$ cat src/rtl/pow_pkg.sv
`default_nettype none
// +--------------------------------------------------------------------------+
// | Module  : pow_pkg                                                        |
// | Purpose : shared types, defaults and round-robin pick helper             |
// | Revision: 1.0                                                            |
// +--------------------------------------------------------------------------+
package pow_pkg;

  typedef enum logic [1:0] {
    IDLE = 2'd0,
    RUN  = 2'd1,
    DONE = 2'd2
  } state_e;

  localparam int DEF_NREQ  = 4;
  localparam int DEF_WIDTH = 32;
  localparam int DEF_EXPW  = 5;
  localparam int RR_MAX    = 32;

  // First set bit of valid searching upward from last+1, wrapping at nreq.
  // Walking the offsets in reverse lets the nearest candidate win.
  function automatic int rr_pick(input logic [RR_MAX-1:0] valid,
                                 input int nreq,
                                 input int last);
    int idx;
    rr_pick = 0;
    for (int k = nreq; k >= 1; k--) begin
      idx = (last + k) % nreq;
      if (valid[idx[4:0]]) rr_pick = idx;
    end
  endfunction

endpackage
`default_nettype wire

$ cat src/rtl/pow_arbiter_if.sv
`default_nettype none
// +--------------------------------------------------------------------------+
// | Module  : pow_arbiter_if                                                 |
// | Purpose : request/response channel bundle for the shared pow engine      |
// | Revision: 1.0                                                            |
// +--------------------------------------------------------------------------+
interface pow_arbiter_if import pow_pkg::*; #(
  parameter int NREQ  = DEF_NREQ,
  parameter int WIDTH = DEF_WIDTH,
  parameter int EXPW  = DEF_EXPW,
  localparam int IDW  = (NREQ > 1) ? $clog2(NREQ) : 1
);
  logic [NREQ-1:0]       req_valid;
  logic [NREQ-1:0]       req_ready;
  logic [NREQ*WIDTH-1:0] req_base;
  logic [NREQ*EXPW-1:0]  req_exp;
  logic                  rsp_valid;
  logic                  rsp_ready;
  logic [IDW-1:0]        rsp_id;
  logic [WIDTH-1:0]      rsp_result;
  logic                  busy;

  modport master (
    output req_valid, req_base, req_exp, rsp_ready,
    input  req_ready, rsp_valid, rsp_id, rsp_result, busy
  );

  modport slave (
    input  req_valid, req_base, req_exp, rsp_ready,
    output req_ready, rsp_valid, rsp_id, rsp_result, busy
  );

endinterface
`default_nettype wire

$ cat src/rtl/pow_core.sv
`default_nettype none
// +--------------------------------------------------------------------------+
// | Module  : pow_core                                                       |
// | Purpose : LSB-first square-and-multiply datapath, one exponent bit/cycle |
// | Revision: 1.0                                                            |
// +--------------------------------------------------------------------------+
module pow_core import pow_pkg::*; #(
  parameter int WIDTH = DEF_WIDTH,
  parameter int EXPW  = DEF_EXPW
) (
  input  logic             clk,
  input  logic             rst,
  input  logic             start,
  input  logic             step,
  input  logic [WIDTH-1:0] base_in,
  input  logic [EXPW-1:0]  exp_in,
  output logic             last,
  output logic [WIDTH-1:0] result
);

  logic [WIDTH-1:0] b_q, b_d;
  logic [WIDTH-1:0] acc_q, acc_d;
  logic [EXPW-1:0]  e_q, e_d;

  always_comb begin
    b_d   = b_q;
    e_d   = e_q;
    acc_d = acc_q;
    if (start) begin
      b_d   = base_in;
      e_d   = exp_in;
      acc_d = {{(WIDTH-1){1'b0}}, 1'b1};
    end else if (step) begin
      if (e_q[0]) acc_d = acc_q * b_q;
      b_d = b_q * b_q;
      e_d = e_q >> 1;
    end
  end

  always_ff @(posedge clk) begin
    if (rst) begin
      b_q   <= '0;
      e_q   <= '0;
      acc_q <= '0;
    end else begin
      b_q   <= b_d;
      e_q   <= e_d;
      acc_q <= acc_d;
    end
  end

  // Remaining exponent of 0 or 1 means this step consumes the final bit.
  assign last   = (e_q <= EXPW'(1));
  assign result = acc_q;

endmodule
`default_nettype wire

$ cat src/rtl/pow_arbiter.sv
`default_nettype none
// +--------------------------------------------------------------------------+
// | Module  : pow_arbiter                                                    |
// | Purpose : round-robin sharing of one pow_core among NREQ requesters      |
// | Revision: 1.0                                                            |
// +--------------------------------------------------------------------------+
module pow_arbiter import pow_pkg::*; #(
  parameter int NREQ  = DEF_NREQ,
  parameter int WIDTH = DEF_WIDTH,
  parameter int EXPW  = DEF_EXPW,
  localparam int IDW  = (NREQ > 1) ? $clog2(NREQ) : 1
) (
  input  logic          clk,
  input  logic          rst,
  pow_arbiter_if.slave  bus
);

  state_e           state_q, state_d;
  logic [IDW-1:0]   last_grant_q, last_grant_d;
  logic [IDW-1:0]   id_q, id_d;
  logic [IDW-1:0]   grant;
  logic [NREQ-1:0]  ready;
  logic             start;
  logic             step;
  logic             core_last;
  logic [WIDTH-1:0] core_result;
  logic [WIDTH-1:0] base_sel;
  logic [EXPW-1:0]  exp_sel;

  assign grant    = IDW'(rr_pick(RR_MAX'(bus.req_valid), NREQ, int'(last_grant_q)));
  assign base_sel = bus.req_base[int'(grant)*WIDTH +: WIDTH];
  assign exp_sel  = bus.req_exp[int'(grant)*EXPW +: EXPW];

  always_comb begin
    state_d      = state_q;
    last_grant_d = last_grant_q;
    id_d         = id_q;
    ready        = '0;
    start        = 1'b0;
    step         = 1'b0;
    case (state_q)
      IDLE: begin
        // The granted requester is valid by construction, so ready implies accept.
        if (|bus.req_valid) begin
          ready        = NREQ'(1) << grant;
          start        = 1'b1;
          id_d         = grant;
          last_grant_d = grant;
          state_d      = RUN;
        end
      end
      RUN: begin
        step = 1'b1;
        if (core_last) state_d = DONE;
      end
      DONE: begin
        if (bus.rsp_ready) state_d = IDLE;
      end
      default: state_d = IDLE;
    endcase
  end

  always_ff @(posedge clk) begin
    if (rst) begin
      state_q      <= IDLE;
      last_grant_q <= IDW'(NREQ - 1);
      id_q         <= '0;
    end else begin
      state_q      <= state_d;
      last_grant_q <= last_grant_d;
      id_q         <= id_d;
    end
  end

  pow_core #(
    .WIDTH (WIDTH),
    .EXPW  (EXPW)
  ) u_core (
    .clk     (clk),
    .rst     (rst),
    .start   (start),
    .step    (step),
    .base_in (base_sel),
    .exp_in  (exp_sel),
    .last    (core_last),
    .result  (core_result)
  );

  assign bus.req_ready  = ready;
  assign bus.rsp_valid  = (state_q == DONE);
  assign bus.rsp_id     = id_q;
  assign bus.rsp_result = core_result;
  assign bus.busy       = (state_q != IDLE);

endmodule
`default_nettype wire

$ cat src/flat_wrapper.sv
// flat-port wrapper written by rule: the top's interface ports become plain ports
module pow_arbiter_flat import pow_pkg::*;
#(
  parameter int NREQ  = DEF_NREQ,
  parameter int WIDTH = DEF_WIDTH,
  parameter int EXPW  = DEF_EXPW,
  localparam int IDW  = (NREQ > 1) ? $clog2(NREQ) : 1
)
  (clk, rst, bus_req_valid, bus_req_base, bus_req_exp, bus_rsp_ready, bus_req_ready, bus_rsp_valid, bus_rsp_id, bus_rsp_result, bus_busy);
  pow_arbiter_if #(.NREQ(NREQ), .WIDTH(WIDTH), .EXPW(EXPW)) bus_i ();
  input  logic clk;
  input  logic rst;
  input wire logic [$bits(bus_i.req_valid)-1:0] bus_req_valid;
  input wire logic [$bits(bus_i.req_base)-1:0] bus_req_base;
  input wire logic [$bits(bus_i.req_exp)-1:0] bus_req_exp;
  input wire logic [$bits(bus_i.rsp_ready)-1:0] bus_rsp_ready;
  output wire logic [$bits(bus_i.req_ready)-1:0] bus_req_ready;
  output wire logic [$bits(bus_i.rsp_valid)-1:0] bus_rsp_valid;
  output wire logic [$bits(bus_i.rsp_id)-1:0] bus_rsp_id;
  output wire logic [$bits(bus_i.rsp_result)-1:0] bus_rsp_result;
  output wire logic [$bits(bus_i.busy)-1:0] bus_busy;
  assign bus_i.req_valid = bus_req_valid;
  assign bus_i.req_base = bus_req_base;
  assign bus_i.req_exp = bus_req_exp;
  assign bus_i.rsp_ready = bus_rsp_ready;
  assign bus_req_ready = bus_i.req_ready;
  assign bus_rsp_valid = bus_i.rsp_valid;
  assign bus_rsp_id = bus_i.rsp_id;
  assign bus_rsp_result = bus_i.rsp_result;
  assign bus_busy = bus_i.busy;
  pow_arbiter #(.NREQ(NREQ), .WIDTH(WIDTH), .EXPW(EXPW)) u_core (.clk(clk), .rst(rst), .bus(bus_i));
endmodule
$ cat config.mk
export PLATFORM = ihp-sg13g2
export DESIGN_NAME = pow_arbiter_flat
export DESIGN_NICKNAME = d
export VERILOG_FILES = /design/src/rtl/pow_pkg.sv /design/src/rtl/pow_arbiter_if.sv /design/src/rtl/pow_core.sv /design/src/rtl/pow_arbiter.sv /design/src/flat_wrapper.sv
export SDC_FILE = /design/constraint.sdc
export NUM_CORES = 2
export LEC_CHECK = 0
export BUFFER_PORTS_ARGS = -buffer_cell sg13g2_buf_2
export CORE_ASPECT_RATIO = 0.5
export CORE_MARGIN = 20
export CORE_UTILIZATION = 55
export DETAILED_ROUTE_END_ITERATION = 10
export GPL_TIMING_DRIVEN = 0
export HOLD_SLACK_MARGIN = 0.05
export PLACE_DENSITY = 0.75
export SYNTH_ARGS = -nofsm -noshare
export SYNTH_HDL_FRONTEND = slang
export SYNTH_SLANG_ARGS = --single-unit
$ cat constraint.sdc
create_clock -name clk -period 4.3 [get_ports clk]
set_input_delay 0.86 -clock clk [delete_from_list [all_inputs] [get_ports clk]]
set_output_delay 0.86 -clock clk [all_outputs]
set_load 0.02 [all_outputs]
**After elaboration in Yosys (flattened, before gate mapping)**

Cells that the tools add are included.

- Register bits: 75
- Input port bits: 155
- Output and inout bits: 40
- Logic and storage cells: 73

- Add/sub/neg operators: 4
- Multipliers: 3
- $lt $le $gt $ge: 5
- Eq/ne operators: 5
- Shift operators: 3
- Mux-type cells: 28
- Bitwise logic cells: 4
- Reduce and logical (&&, ||, !) cells: 14

Operator list:

| operator | number |
|---|---|
| $shiftx 128x8->32 | 1 |
| $mul 32x32->32 | 2 |
| $mux 32 | 2 |
| $shiftx 20x32->5 | 1 |
| $lt 5x6->1 const B | 4 |
| $mux 2 | 7 |
| $bmux 1 s3 | 4 |
| $mux 1 | 10 |
| $mux 5 | 2 |
| $reduce_or 2->1 | 5 |
| $mux 4 | 2 |
| $pmux 2 s3 | 1 |
| $reduce_and 2->1 | 3 |
| $reduce_bool 2->1 | 3 |
| $le 5x1->1 const B | 1 |
| $mul 2x3->5 const B | 1 |
| $add 2x1->2 const B | 2 |
| $add 2x2->2 const B | 2 |
| $and 1x1->1 const A | 4 |
| $ne 2x1->1 const B | 2 |
| $reduce_or 4->1 | 1 |
| $shl 1x2->4 const A | 1 |
| $reduce_and 3->1 | 1 |
| $eq 2x1->1 const B | 1 |
| 3 further kinds | 3 |

**Logic depth before layout (Yosys ltp)**

- Word-level depth: 12
- Mapped depth: 44
- Depth with buffers taken out: 30

**Hierarchy**

From an unflattened synthesis, not the netlist that was laid out.

- Cell total of the unflattened synthesis: 7437
- Area total of the unflattened synthesis: 80499.8 µm²

Modules (own cells, without submodules):

| module | instances | cells each | area an instance (µm²) | seq. area each (µm²) |
|---|---|---|---|---|
| pow_core | 1 | 7342 | 78199.2 | 3380.2 |
| pow_arbiter | 1 | 95 | 2300.6 | 293.9 |

**Worst setup path before layout**

OpenSTA, ideal clock, no wires.

- Path kind: register to register
- From: register u_core.u_core.b_q[6]
- To: register u_core.u_core.b_q[31]
- Setup time: 139 ps
- Arrival: 4328 ps
- Data required time: 4161 ps
- Path slack: -167 ps
- Cell stages (with the launch flop): 39
- Path buffers: 9
- Period minus slack after synthesis: 4467 ps
- Cell sequence: dfrbpq_1 -> buf_16 -> buf_8 -> buf_8 -> buf_8 -> nand2_1 -> xor2_1 -> buf_2 -> xor2_1 -> xnor2_1 -> xnor2_1 -> xnor2_1 -> mux2_1 -> xnor2_1 -> xnor2_1 -> nand3b_1 -> nand4_1 -> xnor2_1 -> [... 3 more ...] -> nor2b_1 -> nor3_1 -> a221oi_1 -> buf_2 -> o21ai_1 -> nand2_2 -> a221oi_1 -> buf_2 -> o21ai_1 -> a21oi_1 -> o21ai_1 -> buf_2 -> a21oi_1 -> inv_1 -> o21ai_1 -> mux2_1 -> xnor2_1 -> a221oi_1

- Word-level cells in the longest chain between the ends: 3

Ends and longest elaborated chain:

| item | line | source |
|---|---|---|
| start, declared | pow_core.sv:21 | `logic [WIDTH-1:0] b_q, b_d;` |
| start signal, assigned | pow_core.sv:42 | `b_q <= '0;` |
| start signal, assigned | pow_core.sv:46 | `b_q <= b_d;` |
| $mul 32x32->32 | pow_core.sv:35 | `b_d = b_q * b_q;` |
| $mux 32 | pow_core.sv:33 | `end else if (step) begin` |
| $mux 32 | pow_core.sv:29 | `if (start) begin` |

No other way between the ends. The select of a mux whose other input is x is not followed.
A chain may end at the register's enable or synchronous reset.

**Worst setup path in the final report**

- From: register u_core.u_core.acc_q[5], in the netlist u_core.u_core.result[5]
- To: register u_core.u_core.acc_q[30], in the netlist u_core.u_core.result[30]

- Word-level cells in the longest chain between the ends: 1

Ends and longest elaborated chain:

| item | line | source |
|---|---|---|
| start, declared | pow_core.sv:22 | `logic [WIDTH-1:0] acc_q, acc_d;` |
| start signal, assigned | pow_core.sv:44 | `acc_q <= '0;` |
| start signal, assigned | pow_core.sv:48 | `acc_q <= acc_d;` |
| $mul 32x32->32 | pow_core.sv:34 | `if (e_q[0]) acc_d = acc_q * b_q;` |

No other way between the ends.

==> results.ini <==
[timing]
whs_ns=0.2988
fin_crit_sh_pct=142.6
report.final.slew_viol_count=0
setup_viol=41
hold_violations=0
period_needed_ns=6.130
worst_slew_pin_slew_ns=0.4340
fin_worst_skew_ns=0.01353
drv_fanout=1
finalWorstSetupSlack_ns=-1.830
max-slew-margin-rel_pct=82.69
tns_ns=-38.70
fmax_ghz=0.1631
rsz0062_at_grt=true

[worst_setup_path]
rrSetupSlack_ns=-1.83
endpoint_kind=flip-flop
cp_max_fo=8
path_class=reg2reg
worst-endpoint-arrival_ns=6.24
start_kind=flip-flop
slowest_delay_ns=0.29
slowest_stage=dfrbpq_1
crit_required_ns=4.41

[grt]
grt_pass1_wl_um=410900
grt_max_degree=17
grt_pass1_vias=53972
grt_usage_pct=19.47
globalRouteOverflowTotal=0
antenna_found_initial=0

[route]
drt_wl_total_um=299600
wl_metal3_um=129400
drcViolationCount=0
route.detailed.wl_per_inst_um=33.29
dr_wl_metal4_um=43360
vias_per_cell=6.687
wl_metal2_um=112500
ant_nets=0
dr.first_iter.drc_count=6482
num_vias=60186
drt-pass1-iter-count=6

[floorplanning]
die_x_um=588.7
core_area_um2=147100
fp-row-count=71
io_pins=195
die_h_um=314.3
die_area_um2=185000
start_util_pct=56.27
tap_cells=0

[synthesis]
syn_avg_cell_area_um2=10.87
yosys_warnings=1
synthDistinctLibCells=41
syn_area_um2=82790
synth_area_leaders=xnor2_1 23%, nand2_1 12%, xor2_1 8.1%, o21ai_1 7.9%, nor2_1 5.2%
ys_seq_area_share_pct=4.438
syn_inst=7618
synth-seq-cells=75
synth.top_cell.area_share_pct=22.90
yosys.area.top_type=xnor2_1

[place]
io_buffers=190
postPlaceCellArea_um2=87590
dp_hpwl_um=220800
dp_slack_ns=-3.896
dp_cells=8208
gp_congestion=0.5693

[clocking]
cts_made_buffers=17
path_clk_slew_ns=0.03
clock_path_buffers=2
cts_num_sinks=75
clk_latency_ns=0.24
htreeDepth=4
cts_root_buffer=buf_16
cts_tree=built

[power_and_ir_drop]
totalPowerFinal_mw=19.72
leakagePower_nw=3682
p_per_area_nw_per_um2=197.5
vdd_drop_max_uv=24000

[final_layout]
final_nets=9146
drive_gt1_share_pct=12.58
areaGrowthSynthToFinish_pct=20.63
num-fill-cells=7654
instances_no_fill=9001
post-route-util_pct=67.88
final_area_um2=99860

[hold_path]
min_path_type=reg2reg

[outcome]
failed_checks=max-fanout violations, negative setup slack
status=finished, violations left

[run]
drv_cap=0

==> synthesized netlist by cell type <==
master and n:
nand2_2 16, o21ai_1 722, buf_1 572, inv_2 1, a21o_1 152, or4_1 7
nor2b_1 118, inv_1 162, a22oi_1 136, nor4_2 2, nor2_1 592, buf_16 23
nand2b_1 141, nand2_1 1341, mux2_1 65, a21o_2 1, and3_1 42, buf_4 66
nand3_1 121, a221oi_1 67, a21oi_1 450, nor2_2 2, tiehi 1, a21oi_2 6
nor2b_2 1, or2_1 193, nor3_2 2, and3_2 1, xnor2_1 1306, and2_1 244
nand3b_1 29, buf_2 139, xor2_1 461, or3_1 34, nor3_1 88, nand4_1 77
mux4_1 38, nor4_1 15, and4_1 15, dfrbpq_1 75, buf_8 94
==> flip-flops by register name, indices dropped and copies added (netlist names) <==
| name | count |
|---|---|
| u_core.u_core.b_q | 32 |
| u_core.u_core.result | 32 |
| u_core.u_core.e_q | 5 |
| u_core.bus.rsp_id | 2 |
| u_core.last_grant_q | 2 |
| u_core.state_q | 2 |
==> what timing repair did <==
item | 4_1_cts | 5_1_grt
hold buffers | 0 | 0
pin swaps | 396 | 168
gates resized for setup | 869 | 76
gates cloned | 0 | 0
setup buffers | 848 | 170
hold endpoints to repair | 0 | 0
setup endpoints to repair | 60 | 41
==> worst max-delay path, delay by kind of cell, from the launching register on <==
kind	cells	cell delay, ns
XOR/XNOR	7	1.23
AO/OA/AOI/OAI	12	1.48
buffers and inverters	14	1.70
flip-flops	1	0.29
AND/OR/NAND/NOR	11	1.30
==> worst paths after layout <==
path	startpoint	end	depth (start not counted)
worst max-delay path	u_core.u_core.result[5]	u_core.u_core.result[30]	44
worst min-delay path	u_core.bus.rsp_id[1]	u_core.bus.rsp_id[1]	2
worst max register to register	u_core.u_core.result[5]	u_core.u_core.result[30]	44
worst min register to register	u_core.bus.rsp_id[1]	u_core.bus.rsp_id[1]	2
==> final cells by class <==
cell class	instances	area [um2]	area share [%]
Clock buffer	23	814.7	0.8158
Antenna cell	1	5.443	0.005451
Timing Repair Buffer	1323	14080	14.10
Multi-Input combinational cell	6485	69460	69.55
Buffer	851	10320	10.34
Tie cell	75	544.3	0.5451
Inverter	163	914.5	0.9157
Sequential cell	75	3701	3.707
Clock inverter	5	27.22	0.02725
==> metal layers <==
metal   track usage (%)  share of wire [%]
Metal3            32.26                 43
Metal4            3.711                 14
Metal5            2.431                4.8
Metal2            40.30                 38
==> cell usage in the layout (no fill, tap or decap), drive strengths merged, types with 15 or more instances in the layout <==
master	n
xor2	461
mux4	38
inv	168
nand2	1357
buf	2197
a21o	153
nor4	17
xnor2	1306
nor3	90
a22oi	136
tiehi	75
or2	193
nand4	77
or3	34
nand2b	141
nand3b	29
and4	15
mux2	65
o21ai	722
a21oi	456
nor2	594
and2	244
nand3	121
a221oi	67
dfrbpq	75
and3	43
nor2b	119
==> cell families (layout without fill, tap and decap cells) <==
family | after synthesis | after routing | synth area share (%)
other cells | 1 | 76 | 0.008767
xor+xnor | 1767 | 1767 | 30.98
flops | 75 | 75 | 4.438
mux | 103 | 103 | 3.174
compound gates | 1534 | 1534 | 18.26
simple gates | 3081 | 3081 | 30.43
buf+inv | 1057 | 2365 | 12.71
==> power breakdown <==
group / internal (mW) / total, mW / switching [mW]
registers: 1.14 / 1.21 / 0.0677
logic: 7.81 / 17.6 / 9.79
clock network: 0.590 / 0.915 / 0.323
(Power assumes the default switching activity.)
